File: src/rtl/fetch_pc_gen.sv
// Fetch PC generator: BOOT/RUN/HALT sequencing, seq/jal/jalr/trap redirect, sticky misalign.
// Optional return-address stack built when FETCH_PC_RAS_EN is defined.
module fetch_pc_gen #(
  parameter int              XLEN      = 64,
  parameter logic [XLEN-1:0] RESET_PC  = XLEN'(64'h7ffffffc),
  parameter int              RAS_DEPTH = 4
) (
  input  logic            clk,
  input  logic            rst,
  input  logic [2:0]      pc_sel,
  input  logic [XLEN-1:0] rs1,
  input  logic [XLEN-1:0] imm,
  input  logic            fetch_ready,
  input  logic            trap_valid,
  input  logic [XLEN-1:0] trap_vec,
  input  logic            ras_push,
  input  logic            ras_pop,
  output logic [XLEN-1:0] pc,
  output logic            fetch_valid,
  output logic            misalign_err,
  output logic [XLEN-1:0] ras_top,
  output logic            ras_empty
);

  typedef enum logic [1:0] {BOOT, RUN, HALT} state_e;

  state_e          state_q, state_d;
  logic [XLEN-1:0] pc_q, pc_d;
  logic            err_q, err_d;
  logic [XLEN-1:0] target;
  logic            sel_ok;
  logic            xfer;       // accepted, well-formed, aligned transfer

  always_comb begin
    target = '0;
    sel_ok = 1'b1;
    case (pc_sel)
      3'b001:  target = pc_q + XLEN'(4);
      3'b010:  target = pc_q + {imm[XLEN-2:0], 1'b0};
      3'b100:  target = (rs1 + imm) & ~XLEN'(1);
      default: sel_ok = 1'b0;
    endcase
  end

  always_comb begin
    state_d = state_q;
    pc_d    = pc_q;
    err_d   = err_q;
    xfer    = 1'b0;
    case (state_q)
      BOOT: state_d = RUN;
      RUN: begin
        if (trap_valid) begin
          pc_d  = trap_vec & ~XLEN'(3);
          err_d = 1'b0;
        end else if (fetch_ready && sel_ok) begin
          if (target[1]) begin
            err_d   = 1'b1;
            state_d = HALT;
          end else begin
            pc_d = target;
            xfer = 1'b1;
          end
        end
      end
      HALT: begin
        if (trap_valid) begin
          pc_d    = trap_vec & ~XLEN'(3);
          err_d   = 1'b0;
          state_d = RUN;
        end
      end
      default: state_d = BOOT;
    endcase
  end

  always_ff @(posedge clk or posedge rst) begin
    if (rst) begin
      state_q <= BOOT;
      pc_q    <= RESET_PC;
      err_q   <= 1'b0;
    end else begin
      state_q <= state_d;
      pc_q    <= pc_d;
      err_q   <= err_d;
    end
  end

  assign pc           = pc_q;
  assign fetch_valid  = (state_q == RUN);
  assign misalign_err = err_q;

`ifdef FETCH_PC_RAS_EN
  localparam int PTR_W = $clog2(RAS_DEPTH);
  localparam logic [PTR_W:0] CNT_FULL = RAS_DEPTH[PTR_W:0];

  // ptr points at the next free slot; cnt saturates so overwrite-oldest stays circular
  logic [XLEN-1:0]  ras_q [RAS_DEPTH];
  logic [XLEN-1:0]  ras_d [RAS_DEPTH];
  logic [PTR_W-1:0] ptr_q, ptr_d, top_idx;
  logic [PTR_W:0]   cnt_q, cnt_d;
  logic [XLEN-1:0]  ret_addr;

  assign top_idx  = ptr_q - 1'b1;
  assign ret_addr = pc_q + XLEN'(4);

  always_comb begin
    ras_d = ras_q;
    ptr_d = ptr_q;
    cnt_d = cnt_q;
    if (xfer) begin
      if (ras_push && ras_pop && cnt_q != '0) begin
        ras_d[top_idx] = ret_addr;
      end else if (ras_push) begin
        ras_d[ptr_q] = ret_addr;
        ptr_d        = ptr_q + 1'b1;
        if (cnt_q != CNT_FULL) cnt_d = cnt_q + 1'b1;
      end else if (ras_pop && cnt_q != '0) begin
        ptr_d = top_idx;
        cnt_d = cnt_q - 1'b1;
      end
    end
  end

  always_ff @(posedge clk or posedge rst) begin
    if (rst) begin
      for (int i = 0; i < RAS_DEPTH; i++) ras_q[i] <= '0;
      ptr_q <= '0;
      cnt_q <= '0;
    end else begin
      ras_q <= ras_d;
      ptr_q <= ptr_d;
      cnt_q <= cnt_d;
    end
  end

  assign ras_empty = (cnt_q == '0);
  assign ras_top   = ras_empty ? '0 : ras_q[top_idx];
`else
  logic unused_ras;
  assign unused_ras = ras_push ^ ras_pop ^ xfer;
  assign ras_top    = '0;
  assign ras_empty  = 1'b1;
`endif

endmodule

File: config.mk
export PLATFORM = asap7
export DESIGN_NAME = fetch_pc_gen
export DESIGN_NICKNAME = d
export VERILOG_FILES = /design/src/rtl/fetch_pc_gen.sv
export SDC_FILE = /design/constraint.sdc
export NUM_CORES = 1
export LEC_CHECK = 0
export BUFFER_PORTS_ARGS = -buffer_cell BUFx3_ASAP7_75t_R
export CAP_MARGIN = 25
export CORE_ASPECT_RATIO = 1.4
export CORE_MARGIN = 2
export CORE_UTILIZATION = 53
export CORNER = BC
export CTS_CLUSTER_DIAMETER = 8
export DETAILED_ROUTE_END_ITERATION = 16
export PLACE_DENSITY = 0.9
export SKIP_CTS_REPAIR_TIMING = 1
export SYNTH_ARGS = -nofsm -noshare
export SYNTH_HDL_FRONTEND = slang
export SYNTH_SLANG_ARGS = --single-unit
File: constraint.sdc
# times in ps, capacitances in fF
create_clock -name clk -period 380 [get_ports clk]
set_input_delay 57 -clock clk [delete_from_list [all_inputs] [get_ports clk]]
set_output_delay 57 -clock clk [all_outputs]
set_load 3 [all_outputs]
After elaboration in Yosys (flattened, before gate mapping)
Cells that the tools add are included.
Widths: inputs -> output; s select.
- register bits after elaboration: 67
- input bits: 201
- output and inout bits: 131
- logic and storage cells: 42
- eq/ne operators: 12
- reductions and logical operators: 7
- add/subtract/negate cells: 3
- mux-type cells: 17
- operators with widths (cell ; count):
    $mux 64 ; 4
    $pmux 64 s3 ; 1
    $add 64x64->64 ; 2
    $pmux 64 s2 ; 1
    $add 64x3->64 const B ; 1
    $reduce_and 4->1 ; 3
    $mux 2 ; 4
    $ne 3x2->1 const B ; 2
    $pmux 2 s3 ; 1
    $mux 1 ; 5
    $ne 2x1->1 const B ; 2
    $ne 2x2->1 const B ; 2
    $eq 3x1->1 const B ; 1
    $eq 3x2->1 const B ; 1
    $eq 3x3->1 const B ; 1
    $ne 3x3->1 const B ; 1
    $reduce_or 3->1 ; 1
    $eq 2x1->1 const B ; 1
    $eq 2x2->1 const B ; 1
    $logic_not 2->1 ; 1
    $pmux 1 s2 ; 1
    $reduce_bool 2->1 ; 1
    $logic_and 1x1->1 ; 1

Logic depth before layout (Yosys ltp)
Gate-level depths: netlist (run 1).
- depth after elaboration: 7
- gate-level depth with buffers: 16
- mapped depth without buffers: 14

Worst setup path after synthesis (run 1)
Ideal clock, no wire load.
- path type: input port to flip-flop
- from: in rs1[0]
- to: reg pc_q[54] (netlist: pc[54])
- setup time: 14.8 ps
- required time: 365.2 ps
- arrival time: 347.7 ps
- path slack: 17.5 ps
- stages: 14
- buffers on the path: 0
- cell sequence: AND2x2 > FAx1 > INVx1 > MAJx2 > OA211x2 > OA211x2 > OA211x2 > AO221x1 > AO21x1 > AO21x1 > AO221x1 > XOR2x2 > AO221x1 > OA211x2
- cells in the longest elaborated chain, start to end: 6
- elaborated cells on any way between the ends: 8
- those cells by class: add/sub: 1; eq/ne: 1; mux: 5; reduce/logical: 1
- ends and longest elaborated chain (element ; RTL line ; RTL):
    from (decl) ; 11 ; input logic [XLEN-1:0] rs1,
    $add 64x64->64 (*) ; 40 ; 3'b100: target = (rs1 + imm) & ~XLEN'(1);
    $pmux 64 s3 (*) ; 37 ; case (pc_sel)
    $mux 64 ; 57 ; if (target[1]) begin
    $mux 64 ; 56 ; end else if (fetch_ready && sel_ok) begin
    $mux 64 ; 53 ; if (trap_valid) begin
    $pmux 64 s2 ; 50 ; case (state_q)
    to (signal assigned) ; 84 ; pc_q <= pc_d;
    to (decl) ; 28 ; logic [XLEN-1:0] pc_q, pc_d;
Every way passes the cells marked *; elsewhere a longest branch is shown, timed or not. The select of a mux whose other input is x is not followed.
A chain may end at the register's enable or synchronous reset.

Final worst setup path (run 1)
Ends and elaborated chain as after synthesis.

==> flow_summary.toml, run 1 <==
[synth]
yosysUniqueCellTypes = 41
syn-mean-instance-area_sq_um = 0.1167
synth_area_sq_um = 213.5
seq_area_frac_synth_pct = 11.54
syn_inst = 1829
yosysWarnings = 1
async_flop_share_pct = 100.0
ys.flop_type = "DFFASRHQNx1"
ys_ff_latch = 65

[global_route]
grt_pass1_wl_mm = 9.905
grt_max_degree = 65
overflow = 0
grt_pass1_vias = 18230
grt_use_total_pct = 13.45

[timing]
period_minus_slack_ps = 355.6
finalSetupViolations = 0
timing.final.crit_share_pct = 93.59
final_max_slew_viol_count = 0
rsz0062_at_grt = "false"
hold_violations = 0
fin_skew_ps = 2.923
tightest_slew_ps = 150.5
timing.hold.ws_ps = 27.08
slew_headroom_pct = 52.97
fmax_ghz = 2.812

[detailed_routing]
via_per_inst = 8.519
drtPass1Iterations = 5
wl_per_cell_microns = 2.891
postRouteAntennaNets = 0
wl_mm = 6.780
drc_errors = 0
drtIter0Drc = 667
num_vias = 19980

[layout]
finalNetCount = 2371
area_growth_syn_to_layout_pct = 15.41
drive_gt1_share_pct = 54.95
nFillCells = 2011
final_util_pct = 62.05
diodes = 0

[die]
core_area_sq_um = 397.0
die_height_microns = 27.75
rows = 87
die_width_microns = 20.96
io_pins = 332
dieArea_sq_um = 581.6
start_util_pct = 53.77

[setup_path]
endpoint_kind = "register"
worstPathArrival_ps = 383
critPathKind = "in -> reg"
required_ps = 407
crit_path_max_fanout = 4
ff2ff_setup_slack_ps = 41
crit_path_start_kind = "primary input"

[power]
vdd_drop_max_v = 0.002805
p_leak_nw = 171.0
power.density_nw_per_um2 = 7676

[clocking]
cts_buffers = 9
cts_sinks = 65
clkTransAtPathRegs_ps = 10
cts_tree = "built"
cts_root_buf = "BUFx8"
htree_levels = 3
max-clock-path-buffers = 2
clk_latency_ps = 43

[place]
gp_congestion = 0.6627
port_buffers = 260
hpwl_mm = 5.732

[hold_path]
hold_class = "in -> reg"

[job]
maxCapViolations = 0

[outcome]
status = "complete, no violations"
==> metrics by stage <==
step	cell area [sq um]	total power (W)	instances	worst slack, ps	setup TNS [ps]
final	246.4	0.001891	2345	24.36	0
after global routing	246.4	0.001936	2345	18.39	0
after CTS	246.4	0.001874	2345	28.38	0
after detailed placement	244.2	0.001633	2332	-14.89	-44.83
after global placement	244.2	0.001619	2332	-12.66	-33.42
after floorplan	219.2	0.001342	1959	17.46	0
==> path summary, 6_finish.rpt <==
check | startpoint | end | cells past startpoint
setup / recovery | rs1[0] | pc[54] | 15
hold / removal | trap_valid | state_q[1] | 2
setup reg to reg | pc[2] | pc[48] | 12
hold reg to reg | misalign_err | misalign_err | 1
max in group asynchronous | rst | pc[15] | 3
min in group asynchronous | rst | state_q[1] | 2
==> area by class of cell <==
cell class	count	area (sq um)	area share, %
Tap cell	174	5.074	2.060
Timing Repair Buffer	362	32.25	13.09
Inverter	95	4.170	1.693
Tie cell	132	5.774	2.344
Multi-Input combinational cell	1504	172.3	69.95
Sequential cell	65	24.64	10.00
Clock buffer	13	2.129	0.8641
==> cell usage after synthesis (16+ instances only) <==
cell         instances  share of area (%)
AND2x2             256                 10
AO21x1             256                 10
XOR2x2             158                 12
BUFx2              156                5.3
AND3x1             115                4.7
OA211x2            109                6.0
MAJx2              107                6.6
INVx1               95                1.9
AO221x1             90                6.1
XNOR2x2             74                5.6
AND4x1              69                3.3
DFFASRHQNx1         65                 12
OA21x2              43                2.1
OR2x2               33                1.4
AO31x2              27                3.0
AO32x1              27                1.5
OR3x1               26                1.1
AO22x1              22                1.4
NAND2x1             16               0.66
==> state kept, by name, indices dropped and copies added, names as in the netlist <==
register / flops
misalign_err: 1
pc: 62
state_q: 2
==> worst max-delay path, cell delays in order <==
cell	delay [ps]
BUFx3	11
AND2x2	15
FAx1	19
INVx1	11
MAJx2	22
OA211x2	25
OA211x2	26
OA211x2	26
AO221x1	32
AO21x1	28
AO21x1	22
AO221x1	23
XOR2x2	25
AO221x1	17
OA211x2	20
==> placed cells by master (no fill, tap or decap), types with 14 or more instances in the layout <==
cell / n
AND4x1: 69
TIELOx1: 66
TIEHIx1: 66
OA211x2: 109
AND2x2: 256
XOR2x2: 158
OR3x1: 26
NAND2x1: 16
BUFx3: 352
NOR2x1: 14
AO21x1: 256
AND3x1: 114
AO32x1: 27
AO22x1: 22
DFFASRHQNx1: 65
AO31x2: 27
MAJx2: 107
XNOR2x2: 74
AO221x1: 90
OA21x2: 43
OR2x2: 33
INVx1: 94
==> report_power, final <==
part	switching, W	total (W)	internal, W	leakage (nW)
clock network	0.000100	0.000243	0.000143	1.84
registers	0.0000362	0.000303	0.000266	7.49
logic	0.000639	0.00135	0.000706	162
total	0.000776	0.00189	0.00112	171
==> routing by layer <==
metal	part of all wire [%]	track usage, %	routed length, microns
M3	50	29.54	3401
M5	8.3	6.650	561
M2	26	24.25	1794
M4	15	4.812	1022
M6	0	0	0
M7	0	0.009584	0
==> logic make-up after synthesis <==
family	count (synthesis)	synth area share, %
compound gates	615	33.32
simple gates	545	22.97
buf+inv	258	7.698
fa+ha+maj	108	6.673
xor+xnor	236	17.76
flops	65	11.54
other cells	2	0.04098
Note: power is estimated with default switching activity, not from simulation.
==> run 2, diff against run 1 <==
--- a/config.mk
+++ b/config.mk
@@ -14,6 +14,7 @@
 export CTS_CLUSTER_DIAMETER = 8
 export DETAILED_ROUTE_END_ITERATION = 16
 export PLACE_DENSITY = 0.9
+export SETUP_SLACK_MARGIN = 30.0
 export SKIP_CTS_REPAIR_TIMING = 1
 export SYNTH_ARGS = -nofsm -noshare
 export SYNTH_HDL_FRONTEND = slang
==> flow_summary.toml, run 2 (same netlist as run 1, synthesis figures left out) <==
[setup_path]
crit_path_cell_trace = "BUFx3 > AND2x4 > FAx1 > INVx1 > MAJx2 > OA211x2 > OA211x2 > OA211x2 > AO221x2 > AO21x2 > AO21x1 > AO221x1 > XOR2x2 > AO221x1 > OA211x2"
cpPeakStageDelay_ps = 32
worstPathArrival_ps = 374
slowest_stage = "AO221x2"
critPathMostFrequentCell = "OA211x2"
required_ps = 408
reg2regPathDepth = 12
reg2reg_to = "pc[48]"
endpoint_kind = "register"
crit_path_max_fanout = 4
crit_path_start_kind = "primary input"
r2r_start = "pc[2]"
critPathKind = "in -> reg"
ff2ff_setup_slack_ps = 39

[global_route]
grt-busiest-layer = "M3"
use_m3_pct = 30.42
grt_pass1_wl_mm = 10.08
overflow = 0
gr-usage-m4_pct = 4.536
grt_max_degree = 65
grt_pass1_vias = 18520
m2_usage_pct = 24.98
grt_use_total_pct = 13.67

[die]
core_area_sq_um = 397.0
die_width_microns = 20.96
die_height_microns = 27.75
rows = 87
io_pins = 332
dieArea_sq_um = 581.6
start_util_pct = 53.77

[power]
p_clk_share_pct = 14.1
power.switching_w = 0.0007897
power.density_nw_per_um2 = 7810
p_leak_nw = 174.4
internal-power_w = 0.001160
seqPwrFrac_pct = 15.5
vdd_drop_max_v = 0.002978
p_sw_share_pct = 40.50
combPwrFrac_pct = 70.4

[hold_path]
hp-start = "trap_valid"
hold_class = "in -> reg"
min_path_cells = 2
hold_end = "state_q[1]"

[clocking]
clkTransAtPathRegs_ps = 12
cts_sinks = 65
cts_root_buf = "BUFx8"
clk_latency_ps = 42
max-clock-path-buffers = 2
htree_levels = 3
cts_tree = "built"
cts_buffers = 9

[timing]
fin_setup_tns_ps = 0
rsz0062_at_grt = "false"
hold_violations = 0
fin_skew_ps = 2.185
timing.hold.ws_ps = 27.00
final_max_slew_viol_count = 0
fmax_ghz = 2.883
tightest_slew_ps = 162.3
timing.final.crit_share_pct = 91.27
period_minus_slack_ps = 346.8
finalSetupViolations = 0
worst_slack_ps = 33.18
slew_headroom_pct = 49.28

[place]
gp_congestion = 0.6617
pre_cts_ws_ps = -5.087
dpl-instance-area_sq_um = 247.1
hpwl_mm = 5.795
port_buffers = 260

[layout]
diodes = 0
finalNetCount = 2394
finalInstanceArea_sq_um = 249.7
largest_register_ffs = 62
final_cell_mix = "BUFx3 (364), AND2x2 (255), AO21x1 (255), XOR2x2 (158), AND3x1 (113)"
nFillCells = 1991
drive_gt1_share_pct = 55.62
final_util_pct = 62.89
area_growth_syn_to_layout_pct = 16.97
final_common_cell = "BUFx3"

[job]
maxCapViolations = 0

[detailed_routing]
drtPass1Iterations = 4
postRouteAntennaNets = 0
wl_m3_mm = 3.499
wl_mm = 6.887
drtIter0Drc = 678
via_per_inst = 8.555
m2_length_mm = 1.810
wl_per_cell_microns = 2.905
drc_errors = 0
num_vias = 20280
wl_m4_mm = 1.037

[outcome]
status = "complete, no violations"
-- run 2: worst max path at each step --
stage	startpoint	end	cells after the start
floorplan	rs1[0]	pc[54]	14
global placement	rs1[0]	pc[54]	15
detailed placement	rs1[0]	pc[54]	15
CTS	rs1[0]	pc[54]	15
global route	rs1[0]	pc[54]	15
finish	rs1[0]	pc[54]	15
-- run 2: critical path, delay by kind of cell --
family	cells	cell delay (ps)
compound gates	9	214
buf+inv	2	20
fa+ha+maj	2	40
xor+xnor	1	25
simple gates	1	14
-- run 2: routing by layer --
metal / part of all wire, % / up-vias
M5: 7.8 / 0
M4: 15 / 353
M2: 26 / 10740
M7: 0 / -
M1: - / 7263
M6: 0 / 0
M3: 51 / 1932
-- run 2: cell type report --
class | count | area [sq um] | area share (%)
clock buffer | 15 | 2.479 | 0.9926
timing repair buffer | 385 | 34.96 | 14.00
tie | 132 | 5.774 | 2.312
sequential | 65 | 24.64 | 9.868
inverter | 95 | 4.170 | 1.670
tap | 174 | 5.074 | 2.032
multi-input combinational | 1504 | 172.5 | 69.09
clock inverter | 1 | 0.07290 | 0.02920
-- run 2: power by group through the flow --
| stage | Combinational [W] | Sequential [W] | Clock, W |
|---|---|---|---|
| 6_report | 0.00137 | 0.000303 | 0.000275 |
| 5_1_grt | 0.00141 | 0.000305 | 0.000281 |
| 4_1_cts | 0.00136 | 0.000302 | 0.000273 |
| 2_1_floorplan | 0.00104 | 0.000302 | 0 |
| 3_3_place_gp | 0.00134 | 0.000305 | 0 |
| 3_5_place_dp | 0.00135 | 0.000306 | 0 |
-- run 2: through the flow --
| step | std cells | power (W) |
|---|---|---|
| 3_3_place_gp | 2354 | 0.001643 |
| 5_1_grt | 2371 | 0.001995 |
| 3_5_place_dp | 2355 | 0.001659 |
| 4_1_cts | 2371 | 0.001933 |
| 2_1_floorplan | 1959 | 0.001343 |
| 6_report | 2371 | 0.001950 |
==> run 3, diff against run 2 <==
--- a/config.mk
+++ b/config.mk
@@ -5,6 +5,7 @@
 export SDC_FILE = /design/constraint.sdc
 export NUM_CORES = 1
 export LEC_CHECK = 0
+export ABC_AREA = 1
 export BUFFER_PORTS_ARGS = -buffer_cell BUFx3_ASAP7_75t_R
 export CAP_MARGIN = 25
 export CORE_ASPECT_RATIO = 1.4
@@ -13,7 +14,7 @@
 export CORNER = BC
 export CTS_CLUSTER_DIAMETER = 8
 export DETAILED_ROUTE_END_ITERATION = 16
-export PLACE_DENSITY = 0.9
+export PLACE_DENSITY = 0.89
 export SETUP_SLACK_MARGIN = 30.0
 export SKIP_CTS_REPAIR_TIMING = 1
 export SYNTH_ARGS = -nofsm -noshare
==> flow_summary.toml, run 3 <==
[outcome]
status = "complete, no violations"

[clocking]
cts_tree = "built"
max-clock-path-buffers = 2
cts_sinks = 65
htree_levels = 3
cts_root_buf = "BUFx8"
clkTransAtPathRegs_ps = 16
cts_buffers = 9
clk_latency_ps = 44

[place]
port_buffers = 260
dp_cells = 2917
dpl-instance-area_sq_um = 278.2
gp_congestion = 0.7001
hpwl_mm = 7.027

[global_route]
gr-usage-m4_pct = 5.186
grt-busiest-layer = "M3"
grt_pass1_wl_mm = 11.65
m2_usage_pct = 25.34
grt_use_total_pct = 13.84
grt_pass1_vias = 20580
use_m3_pct = 30.39
overflow = 0
grt_max_degree = 64

[detailed_routing]
drtPass1Iterations = 4
wl_mm = 7.897
drc_errors = 0
num_vias = 22380
drtIter0Drc = 336
via_per_inst = 7.631
postRouteAntennaNets = 0
wl_per_cell_microns = 2.692

[layout]
diodes = 0
drive_gt1_share_pct = 29.87
final_common_cell = "INVx1"
final_cells = 2933
final_util_pct = 60.42
finalInstanceArea_sq_um = 280.7
nFillCells = 2250
final_cell_mix = "INVx1 (370), NAND2x1 (308), OAI21x1 (292), BUFx3 (279), AOI21x1 (225)"
finalNetCount = 2942
area_growth_syn_to_layout_pct = 12.02
largest_register_ffs = 62

[synth]
yosys.area_share.simple_pct = 32.43
syn_inst = 2427
yosysUniqueCellTypes = 45
ys_ff_latch = 65
synth_most_common_cell = "INVx1"
ys.flop_type = "DFFASRHQNx1"
netlist.area_leader.share_pct = 13.59
yosysWarnings = 1
ys_top_cells_by_count = "INVx1 (372), NAND2x1 (308), OAI21x1 (292)"
synthXorXnorAreaFrac_pct = 9.110
yosysTopAreaCell = "OAI21x1"
syn-mean-instance-area_sq_um = 0.1033
seq_area_frac_synth_pct = 9.832
synth-adder-area-share_pct = 0.9716
synth_comb_area_leader = "compound AO/OA/AOI/OAI gates"
synth_area_sq_um = 250.6
synth_compound_area_share_pct = 36.77
synth_area_leaders = "OAI21x1 (14%), NAND2x1 (11%), AOI21x1 (10%)"
async_flop_share_pct = 100.0

[timing]
rsz0062_at_grt = "false"
fin_setup_tns_ps = 0
finalSetupViolations = 0
hold_violations = 0
fmax_ghz = 2.954
timing.hold.ws_ps = 24.52
timing.final.crit_share_pct = 89.09
slew_headroom_pct = 34.01
tightest_slew_ps = 211.2
period_minus_slack_ps = 338.5
final_max_slew_viol_count = 0
fin_skew_ps = 3.849

[setup_path]
crit_path_start_kind = "primary input"
ff2ff_setup_slack_ps = 74
r2r_start = "pc[4]"
crit_path_max_fanout = 30
endpoint_kind = "register"
worstPathArrival_ps = 366
reg2reg_to = "pc[62]"
crit_start = "pc_sel[1]"
reg2regPathDepth = 14
required_ps = 408
critPathKind = "in -> reg"

[die]
io_pins = 332
rows = 94
die_width_microns = 22.38
start_util_pct = 53.94
die_height_microns = 29.73
dieArea_sq_um = 665.3
core_area_sq_um = 464.6

[power]
power.density_nw_per_um2 = 9258
vdd_drop_max_v = 0.003682
p_leak_nw = 177.1

[hold_path]
min_path_cells = 3
hp-start = "trap_vec[12]"
hold_end = "pc[12]"
hold_class = "in -> reg"

[job]
maxCapViolations = 0
[run 3: cell types whose count changed in the layout (fill, tap and decap cells not counted), sizes merged, moves of 83 or more]
cell / before / now
NAND2: 16 / 323
INV: 96 / 386
OAI21: 9 / 292
AOI21: 13 / 225
NOR2: 15 / 221
OA211: 109 / 13
BUF: 400 / 307
MAJ: 107 / 17
AO221: 90 / 1
AND3: 115 / 32
[run 3: logic make-up after synthesis]
logic type / Yosys count
buffers and inverters: 505
and+or+nand+nor: 864
DFF: 65
xor gates and xnor gates: 142
adders and majority gates: 18
AOI/OAI and AO/OA: 831
other: 2
[run 3: final cells by class]
cell class | instances | area [sq um] | area share [%]
inverters | 383 | 16.97 | 6.045
repair buffers | 294 | 26.59 | 9.473
flip-flops and latches | 65 | 24.64 | 8.777
tie cells | 132 | 5.774 | 2.057
clock inverters | 3 | 0.2624 | 0.09348
well taps | 188 | 5.482 | 1.953
clock buffers | 13 | 2.231 | 0.7946
multi-input cells | 1855 | 198.8 | 70.81
[run 3: worst max-delay path: stages]
cell and delay (ps):
BUFx3 15, INVx3 10, NOR3x2 16, BUFx6f 23, NAND2x1 24, XOR2x2 33
NOR2x1 14, INVx1 14, NOR2x1 13, INVx1 13, NOR2x1 13, AND2x2 20
INVx1 8, OAI21x1 8, AOI21x1 16, OAI21x1 11, OAI21x1 15, OAI21x1 10
NAND2x1 8
[run 3: worst max-delay path by stage]
stage          endpoint  depth (start not counted)
3_3_place_gp     pc[42]                         17
6_report         pc[60]                         19
5_1_grt          pc[60]                         19
3_5_place_dp     pc[62]                         17
2_1_floorplan    pc[48]                         17
4_1_cts          pc[62]                         17
[run 3: per-stage QoR]
step,total power (W),worst slack (ps)
5_1_grt,0.002667,34.91
3_5_place_dp,0.002303,8.339
4_1_cts,0.002575,52.70
6_report,0.002599,41.46
3_3_place_gp,0.002274,16.51
2_1_floorplan,0.001910,67.29
[run 3: report_power, final]
group	leakage [nW]	total [W]	internal (W)	switching, W
Combinational	168	0.00192	0.000754	0.00117
Clock	2.14	0.000273	0.000156	0.000117
Sequential	7.40	0.000404	0.000335	0.0000690
[run 3: per-layer routing]
layer  wire [microns]  vias to the layer above
M2               2166                    11840
M4               1134                      312
M7                 20                        -
M1                  -                     8264
M5                547                       12
M3               4024                     1951
M6                  3                        4
